[src/rtl/systolic_iact_feeder.sv]
// rtl/systolic_iact_feeder.sv - skewed input-activation feeder for the left edge of the PE array
module systolic_iact_feeder #(
    parameter int N      = 4,   // array rows / lanes
    parameter int DATA_W = 16,  // activation width
    parameter int SKEW   = 1    // per-lane delay step in cycles
) (
    input  logic                clk,         // rising-edge clock
    input  logic                rst_n,       // synchronous active-low reset
    input  logic                in_valid,    // upstream vector valid
    output logic                in_ready,    // feeder can accept a vector
    input  logic [N*DATA_W-1:0] in_vec,      // lane i = [i*DATA_W +: DATA_W]
    input  logic                in_last,     // final vector of the tile
    output logic [N*DATA_W-1:0] iact_out,    // lane i feeds row i, column 0
    output logic [N-1:0]        iact_valid,  // per-lane valid
    output logic                busy,        // not idle
    output logic                done         // tile fully presented
);

    localparam int DRAIN_CYC = (N - 1) * SKEW;
    localparam int CNT_W     = (DRAIN_CYC == 0) ? 1 : $clog2(DRAIN_CYC + 1);

    typedef enum logic [1:0] {IDLE, STREAM, DRAIN, DONE} state_t;

    state_t            state;
    state_t            state_nxt;
    logic [CNT_W-1:0]  drain_cnt;
    logic              accept;

    assign accept = in_valid && in_ready;

    always_ff @(posedge clk) begin
        if (!rst_n) begin
            state <= IDLE;
        end else begin
            state <= state_nxt;
        end
    end

    always_comb begin
        state_nxt = state;
        case (state)
            IDLE:    if (accept) state_nxt = in_last ? DRAIN : STREAM;
            STREAM:  if (accept && in_last) state_nxt = DRAIN;
            DRAIN:   if (drain_cnt == '0) state_nxt = DONE;
            DONE:    state_nxt = IDLE;
            default: state_nxt = IDLE;
        endcase
    end

    always_comb begin
        in_ready = 1'b0;
        busy     = 1'b0;
        done     = 1'b0;
        case (state)
            IDLE:    in_ready = 1'b1;
            STREAM:  begin in_ready = 1'b1; busy = 1'b1; end
            DRAIN:   busy = 1'b1;
            DONE:    begin busy = 1'b1; done = 1'b1; end
            default: in_ready = 1'b0;
        endcase
    end

    // Counter covers the extra cycles the deepest lane needs after the
    // final accept; it is loaded on the transition into DRAIN.
    always_ff @(posedge clk) begin
        if (!rst_n) begin
            drain_cnt <= '0;
        end else if (state != DRAIN && state_nxt == DRAIN) begin
            drain_cnt <= CNT_W'(DRAIN_CYC);
        end else if (state == DRAIN && drain_cnt != '0) begin
            drain_cnt <= drain_cnt - CNT_W'(1);
        end
    end

    for (genvar i = 0; i < N; i++) begin : g_lane
        localparam int DEPTH = 1 + i * SKEW;

        logic [DATA_W-1:0] sh_data [DEPTH];
        logic              sh_vld  [DEPTH];

        // Stage 0 loads zero on non-accept cycles so bubbles carry no stale data.
        always_ff @(posedge clk) begin
            if (!rst_n) begin
                for (int k = 0; k < DEPTH; k++) begin
                    sh_data[k] <= '0;
                    sh_vld[k]  <= 1'b0;
                end
            end else begin
                sh_data[0] <= accept ? in_vec[i*DATA_W +: DATA_W] : '0;
                sh_vld[0]  <= accept;
                for (int k = 1; k < DEPTH; k++) begin
                    sh_data[k] <= sh_data[k-1];
                    sh_vld[k]  <= sh_vld[k-1];
                end
            end
        end

        assign iact_out[i*DATA_W +: DATA_W] = sh_vld[DEPTH-1] ? sh_data[DEPTH-1] : '0;
        assign iact_valid[i]                = sh_vld[DEPTH-1];
    end

endmodule

[config.mk]
export PLATFORM = asap7
export DESIGN_NAME = systolic_iact_feeder
export DESIGN_NICKNAME = d
export VERILOG_FILES = /design/src/rtl/systolic_iact_feeder.sv
export SDC_FILE = /design/constraint.sdc
export NUM_CORES = 1
export LEC_CHECK = 0
export BUFFER_PORTS_ARGS = -buffer_cell BUFx4_ASAP7_75t_R
export CAP_MARGIN = 20
export CORE_UTILIZATION = 59
export CORNER = BC
export DETAILED_ROUTE_END_ITERATION = 7
export GPL_TIMING_DRIVEN = 0
export HOLD_SLACK_MARGIN = 3.0
export PLACE_DENSITY = 0.94
export SLEW_MARGIN = 20
export SYNTH_ARGS = -nofsm -noshare
export SYNTH_HDL_FRONTEND = slang
export SYNTH_SLANG_ARGS = --single-unit
[constraint.sdc]
# times in ps, capacitances in fF
create_clock -name clk -period 390 [get_ports clk]
set_input_delay 19.5 -clock clk [delete_from_list [all_inputs] [get_ports clk]]
set_output_delay 19.5 -clock clk [all_outputs]
set_load 5 [all_outputs]
After elaboration in Yosys (flattened, before gate mapping)

Memories as Yosys holds them, arrays and structs flattened.
Index checks and enable logic that the tools add are counted.

Bits in registers: 4
Bits in writable memories: 170
Bits of input ports: 68
Output and inout bits: 71
Word-level logic and storage cells: 88
Memories kept: 8

Memory list:

| memory            | depth | bits a word | rd ports | clocked after memory_dff | wr ports | RTL line | source |
|---|---|---|---|---|---|---|---|
| g_lane[3].sh_data | 4     | 16          | 4        | 0                        | 4        | 78       | `logic [DATA_W-1:0] sh_data [DEPTH];` |
| g_lane[2].sh_data | 3     | 16          | 3        | 0                        | 3        | 78       |  |
| g_lane[1].sh_data | 2     | 16          | 2        | 0                        | 2        | 78       |  |
| g_lane[0].sh_data | 1     | 16          | 1        | 0                        | 1        | 78       |  |
| g_lane[3].sh_vld  | 4     | 1           | 4        | 0                        | 4        | 79       | `logic sh_vld [DEPTH];` |
| g_lane[2].sh_vld  | 3     | 1           | 3        | 0                        | 3        | 79       |  |
| 2 more memories   | -     | -           | -        | -                        | -        | -        |  |

$add $sub $neg: 1
Equality and inequality tests: 5
Mux-type cells: 42
Bitwise gates (word level): 18
Reduce and logical (&&, ||, !) cells: 12

Operators with widths:

| cell                | count |
|---|---|
| $mux 16             | 18 |
| $or 1x1->1          | 18 |
| $mux 1              | 17 |
| $reduce_or 16->1    | 1 |
| $mux 2              | 6 |
| $pmux 2 s4          | 1 |
| $eq 2x2->1 const B  | 3 |
| $logic_and 1x1->1   | 4 |
| $logic_not 2->1     | 2 |
| $reduce_bool 2->1   | 2 |
| $reduce_or 3->1     | 1 |
| $eq 2x1->1 const B  | 1 |
| $ne 2x2->1 const B  | 1 |
| $reduce_or 2->1     | 1 |
| $sub 2x1->2 const B | 1 |
| $reduce_or 1->1     | 1 |

Logic depth before layout (Yosys ltp)

Gate-level depths: netlist of run 1.

Depth in word-level cells: 10
Mapped depth: 5
Depth with buffers taken out: 3

Least setup slack after synthesis of run 1

No wires, ideal clock.

Path type: flip-flop to flip-flop
Start: register state[1]
End: memory g_lane[0].sh_data[0][0]
Library setup time: 14.9 ps
Arrival time: 140.4 ps
Required time: 375.1 ps
Slack: 234.8 ps
Stages on the path, launching flop included: 6
Buffers on the path: 3
Period minus slack after synthesis: 155.2 ps
Path through: DFFHQNx1 BUFx6f AND3x4 BUFx12f BUFx12f AND2x4

Cells in the longest elaborated chain, start to end: 6
Elaborated cells on any way between the ends: 7
Classes of those cells: 1 x eq/ne; 3 x mux; 3 x reduce/logical

RTL lines:

| item                                          | RTL line | source |
|---|---|---|
| start: declaration                            | 24       | `state_t state;` |
| start signal: assignment                      | 35       | `state <= state_nxt;` |
| $eq 2x1->1 or $logic_not 2->1 (tied branches) | 54       | `case (state)` |
| $reduce_or 2->1 (no source line) *            | -        |  |
| $mux 1 *                                      | 54       |  |
| $logic_and 1x1->1 *                           | 29       | `assign accept = in_valid && in_ready;` |
| $mux 16 *                                     | 89       | `sh_data[0] <= accept ? in_vec[i*DATA_W +: DATA_W] : '0;` |
| $mux 16 (no source line) *                    | -        |  |
| end: declaration                              | 78       |  |

Mark *: on every way between the ends. The rest lies on a longest branch, timed or not.

Worst setup path in the final report of run 1

Start: memory g_lane[0].sh_vld[0]
End: output iact_out[8]

Cells in the longest elaborated chain, start to end: 2

RTL lines:

| item               | RTL line | source |
|---|---|---|
| start: declaration | 79       |  |
| $mem_v2 1x1        | -        |  |
| $mux 16            | 98       | `assign iact_out[i*DATA_W +: DATA_W] = sh_vld[DEPTH-1] ? sh_data[DEPTH-1] : '0;` |
| end: declaration   | 13       | `output logic [N*DATA_W-1:0] iact_out,` |

No other way between the ends.

==> results of run 1 <==
-- final timing paths --
| kind | start | to | slack [ps] | depth (start not counted) |
|---|---|---|---|---|
| worst min-delay path | rst_n | g_lane[3].sh_data[3][8]$_SDFF_PN0_ | 6 | 4 |
| worst max-delay path | g_lane[0].sh_vld[0]$_DFF_P_ | iact_out[8] | 167 | 4 |
| worst min register to register | g_lane[1].sh_data[0][15]$_SDFF_PN0_ | g_lane[1].sh_data[0][31]$_SDFF_PN0_ | 38 | 2 |
| worst max register to register | state[1]$_SDFF_PN0_ | g_lane[0].sh_data[0][7]$_SDFF_PN0_ | 228 | 6 |
-- flip-flops by register name (all words and copies together) (netlist names) --
signal	flops
drain_cnt	2
g_lane.sh_data	160
g_lane.sh_vld	7
state	2
-- per-layer routing --
layer	vias up	wire length (µm)	global-route usage, %	share of wire, %
M1	2258	-	-	-
M2	2812	547	17.12	29
M3	369	1036	26.02	56
M7	-	0	0	0
M6	0	0	0	0
M4	107	180	5.112	9.7
M5	2	98	5.507	5.3
-- worst max-delay path: cells and delay by family, from the launching register on --
kind	cells	cell delay (ps)
and+or+nand+nor	1	16
DFF	1	36
buffers and inverters	3	86
-- through the flow --
| step | total power [W] | util, % | cells | worst slack (ps) |
|---|---|---|---|---|
| 2_1_floorplan | 0.0007846 | - | 554 | 234.8 |
| 3_3_place_gp | 0.0008198 | 72.61 | 777 | 236.4 |
| 3_5_place_dp | 0.0008221 | 72.61 | 777 | 234.6 |
| 4_1_cts | 0.001524 | 86.23 | 974 | 168.8 |
| 5_1_grt | 0.001567 | 87.93 | 1006 | 160.4 |
| 6_report | 0.001543 | 87.93 | 1006 | 166.7 |
-- cell usage after synthesis (2+ instances only) --
cell      number
BUFx2         22
NAND2x1        2
BUFx6f         2
DFFHQNx1     171
BUFx12f        6
INVx1        107
OA21x2         2
AND4x1         2
OA211x2        2
AND2x4        50
NOR2x1        65
AND2x2       116
AND3x1         2
-- power by group through the flow --
stage | Sequential, W | Combinational, W | Clock, W
after floorplan | 0.000715 | 0.0000700 | 0
after global placement | 0.000714 | 0.000105 | 0
after detailed placement | 0.000715 | 0.000107 | 0
after CTS | 0.000695 | 0.000141 | 0.000689
after global routing | 0.000695 | 0.000158 | 0.000714
final | 0.000695 | 0.000153 | 0.000695
-- cell usage in the layout (no fill, tap or decap) --
cell type and instances:
INVx3 1, BUFx4 138, AND4x1 2, AO21x1 1, INVx6 2, DFFHQNx1 171
OA211x2 2, CKINVDCx6p67 1, OR3x1 1, BUFx3 1, AND3x4 1, AND2x2 116
BUFx10 16, BUFx2 219, BUFx6f 2, INVx5 2, BUFx24 3, AND3x1 2
BUFx4f 3, NOR2x1 65, NAND2x1 2, OA21x2 2, INVx1 107, OA22x2 1
BUFx12 3, AND2x4 50, BUFx12f 6
-- kinds of logic (layout without fill, tap and decap cells) --
kind of cell | Yosys count | in the layout | share of synthesized area, %
and+or+nand+nor | 239 | 239 | 28.97
DFF | 171 | 171 | 60.26
buffers and inverters | 138 | 504 | 9.956
AOI/OAI and AO/OA | 6 | 6 | 0.8106
-- cell type report --
type | count | area, µm² | share of cell area (%)
buffer | 31 | 3.558 | 2.960
clock buffer | 26 | 5.730 | 4.768
clock inverter | 6 | 0.8602 | 0.7158
inverter | 107 | 4.680 | 3.894
multi-input combinational | 245 | 24.64 | 20.50
sequential | 171 | 49.86 | 41.49
tap | 86 | 2.508 | 2.087
timing repair buffer | 334 | 28.34 | 23.58
-- what timing repair did --
action                    4_1_cts  5_1_grt
setup buffers                   0        0
hold buffers                  165       32
hold endpoints to repair      131       76
==> results.yml, run 1 <==
critical_path:
  worstSetupPathType: "register to output pin"
  crit_required_ps: 371
  path_cells: "BUFx2 > BUFx2 > NOR2x1 > BUFx4"
  max_stage_delay_ps: 36
  cpMostUsedCell: "BUFx2"
  path_max_fanout: 10
  cpMaxStageDelayCell: "DFFHQNx1"
  start_kind: "register"
  endpoint_kind: "output pin"
  crit_arrival_ps: 204
floorplan:
  core-area_um2: 136.7
  die_x_um: 13.84
  std_cell_rows: 43
  start_util_pct: 60.54
  die_h_um: 13.84
  die_area_um2: 191.6
  boundaryPins: 139
sta:
  rsz0062_at_grt: "no"
  fin_worst_skew_ps: 4.235
  setup_viol: 0
  relSlewSlack_pct: 85.63
  hold_slack_ps: 5.848
  min_period_ps: 223.3
  max_freq_mhz: 4478
  worst_pin_slew_ps: 45.98
  drv_slew: 0
  hold_violations: 0
  tns_ps: 0
  finalCritPeriodShare_pct: 57.26
finish:
  fin_nets: 975
  syn2layout_area_growth_pct: 45.25
  final_area_um2: 120.2
  nFillCells: 420
  drive_above_1_share_pct: 61.85
  diodes: 0
logic_synthesis:
  ys_async_sr_fraction_pct: 0
  syn-instance-count: 554
  yosys-top-cells-area: "DFFHQNx1 (60%), AND2x2 (12%), AND2x4 (8.8%), NOR2x1 (6.9%), INVx1 (5.7%)"
  synth_nets: 622
  yosys.area.top_type_share_pct: 60.26
  mappedNetlistArea_um2: 82.74
  synthFlopType: "DFFHQNx1"
  ys_types: 18
  ys_ff_latch: 171
  syn_area_per_cell_um2: 0.1494
  yosysWarnings: 3
  synth-seq-area-share_pct: 60.26
  synth.largest_area_cell: "DFFHQNx1"
placement:
  port_buffers: 137
  post_dp_cell_area_um2: 99.23
  hpwl_um: 941
  finalWeightedCongestion: 0.5735
grt:
  grt_max_degree: 17
  grt_pass1_wl_um: 2629
  grt_pass1_vias: 5611
  grt_overflow_total: 0
  grtUsageTotal_pct: 11.08
clock_tree:
  cts.sinks: 171
  numCtsBuffers: 17
  clk_path_buf_depth: 2
  cts_tree: "built"
  clock-root-buffer: "BUFx4"
  path_clk_slew_ps: 13
  cts_htree_levels: 4
  cts_resized: 0
  insertion_delay_ps: 63
power:
  leakage_nw: 81.44
  p_clk_share_pct: 45.0
  p_per_area_nw_per_um2: 12840
  p_sw_share_pct: 21.79
  p_switching_w: 0.0003363
  internal_power_w: 0.001207
  p_seq_share_pct: 45.1
  max-vdd-ir-drop_mv: 6.130
  power_frac_comb_pct: 9.9
drt:
  drc: 0
  drtPass1Iterations: 4
  vias: 5548
  via_per_inst: 5.515
  ant_nets: 0
  drt-initial-drc-count: 94
  drt-total-wl_um: 1863
  routedWlPerCell_um: 1.852
flow_run:
  maxCapViolCount: 0
outcome:
  status: "completed"
worst_hold_path:
  hold_path.class: "input pin to register"
Note: power is estimated with default switching activity, not from simulation.
==> run 2: changes to the inputs <==
Settings changed: CORE_UTILIZATION 59 to 55, PLACE_DENSITY 0.94 to 0.89.
Clock period 390 ps to 210 ps, I/O delays scaled along.
==> results.yml, run 2 (same netlist as run 1, synthesis figures left out) <==
critical_path:
  crit_arrival_ps: 193
  path_max_fanout: 17
  crit_required_ps: 200
  start_kind: "register"
  worstSetupPathType: "register to output pin"
  r2r_setup_slack_ps: 50
  endpoint_kind: "output pin"
finish:
  fin_nets: 1039
  final_cell_mix: "BUFx2 (283), DFFHQNx1 (171), BUFx4 (138)"
  largest_reg_flops: 160
  mostFrequentLayoutCell: "BUFx2"
  top_register: "g_lane.sh_data"
  diodes: 0
  fin_cells: 1073
  syn2layout_area_growth_pct: 49.66
  nFillCells: 476
  top_regs: "g_lane.sh_data x160, g_lane.sh_vld x7"
  drive_above_1_share_pct: 64.29
drt:
  drtPass1Iterations: 3
  drc: 0
  ant_nets: 0
  vias: 5818
  drt-total-wl_um: 1943
  drt-initial-drc-count: 89
  via_per_inst: 5.422
  routedWlPerCell_um: 1.811
placement:
  finalWeightedCongestion: 0.5451
  port_buffers: 137
  hpwl_um: 939.9
  placed_cells: 781
power:
  leakage_nw: 83.14
  power_frac_comb_pct: 11.4
  internal_power_w: 0.002129
  max-vdd-ir-drop_mv: 11.31
  p_clk_share_pct: 41.3
  p_switching_w: 0.0006060
  p_seq_share_pct: 47.2
  p_per_area_nw_per_um2: 22080
  p_sw_share_pct: 22.16
grt:
  grt_pass1_vias: 5459
  grt_max_degree: 18
  grt_pass1_wl_um: 2534
  grtUsageTotal_pct: 9.938
  grt_overflow_total: 0
floorplan:
  die_area_um2: 203.5
  std_cell_rows: 45
  die_x_um: 14.27
  start_util_pct: 55.80
  die_h_um: 14.27
  boundaryPins: 139
  core-area_um2: 148.3
clock_tree:
  clk_path_buf_depth: 2
  cts_setup_buffers: 0
  numCtsBuffers: 17
  cts_htree_levels: 4
  insertion_delay_ps: 64
  clock-root-buffer: "BUFx4"
  path_clk_slew_ps: 13
  cts.sinks: 171
  cts_tree: "built"
flow_run:
  maxCapViolCount: 0
sta:
  worst_pin_slew_ps: 77.58
  relSlewSlack_pct: 75.76
  setup_viol: 0
  fin_worst_skew_ps: 6.484
  hold_violations: 0
  finalCritPeriodShare_pct: 96.88
  max_freq_mhz: 4915
  rsz0062_at_grt: "no"
  drv_slew: 0
  tns_ps: 0
  min_period_ps: 203.5
worst_hold_path:
  hold_path.class: "input pin to register"
outcome:
  status: "completed"
-- run 2: layout make-up --
type / instances / area, µm² / area share (%)
Tap cell: 90 / 2.624 / 2.119
Sequential cell: 171 / 49.86 / 40.27
Clock buffer: 24 / 4.811 / 3.886
Timing Repair Buffer: 401 / 33.23 / 26.83
Inverter: 107 / 4.680 / 3.780
Buffer: 28 / 3.383 / 2.732
Clock inverter: 7 / 0.5978 / 0.4828
Multi-Input combinational cell: 245 / 24.64 / 19.90
-- run 2: routing by layer --
| layer | routed length (µm) | global-route usage, % |
|---|---|---|
| M2 | 617 | 16.71 |
| M3 | 1050 | 22.25 |
| M4 | 193 | 5.182 |
| M5 | 82 | 4.085 |
| M6 | 0 | 0 |
| M7 | 0 | 0 |
-- run 2: what timing repair did --
action	in CTS	in global routing
resized for setup	0	2
endpoints found under the setup margin	4	20
hold buffers	165	99
cloned	0	0
hold endpoints to repair	131	131
-- run 2: stage by stage --
stage                     utilization [%]  setup WS (ps)  hold slack, ps  area (µm²)  total power (W)
final                               83.51          6.548           9.831       123.8         0.002735
after global placement              67.00          64.95           30.58       99.35         0.001523
after CTS                           78.66          2.388          -33.26       116.6         0.002668
after global routing                83.51         0.5930           6.518       123.8         0.002780
after detailed placement            67.00          64.27           30.66       99.35         0.001527
after floorplan                         -          54.75           10.51       82.74         0.001457
-- run 2: final timing paths --
check / startpoint / to / depth (start not counted)
max: g_lane[0].sh_vld[0]$_DFF_P_ / iact_out[4] / 3
min reg2reg: g_lane[3].sh_data[1][12]$_SDFF_PN0_ / g_lane[3].sh_data[2][12]$_SDFF_PN0_ / 2
min: in_last / state[0]$_SDFF_PN0_ / 5
max reg2reg: state[1]$_SDFF_PN0_ / g_lane[1].sh_data[0][2]$_SDFF_PN0_ / 6
-- run 2: worst max-delay path: stages, from the launching register on --
cell and delay (ps):
DFFHQNx1 36, BUFx2 38, NOR2x1 21, BUFx4 27
-- run 2: power groups by stage --
stage / clock [W] / combinational (W) / sequential (W)
after floorplan: 0 / 0.000130 / 0.00133
after global placement: 0 / 0.000196 / 0.00133
after detailed placement: 0 / 0.000199 / 0.00133
after CTS: 0.00112 / 0.000260 / 0.00129
after global routing: 0.00117 / 0.000322 / 0.00129
final: 0.00113 / 0.000313 / 0.00129
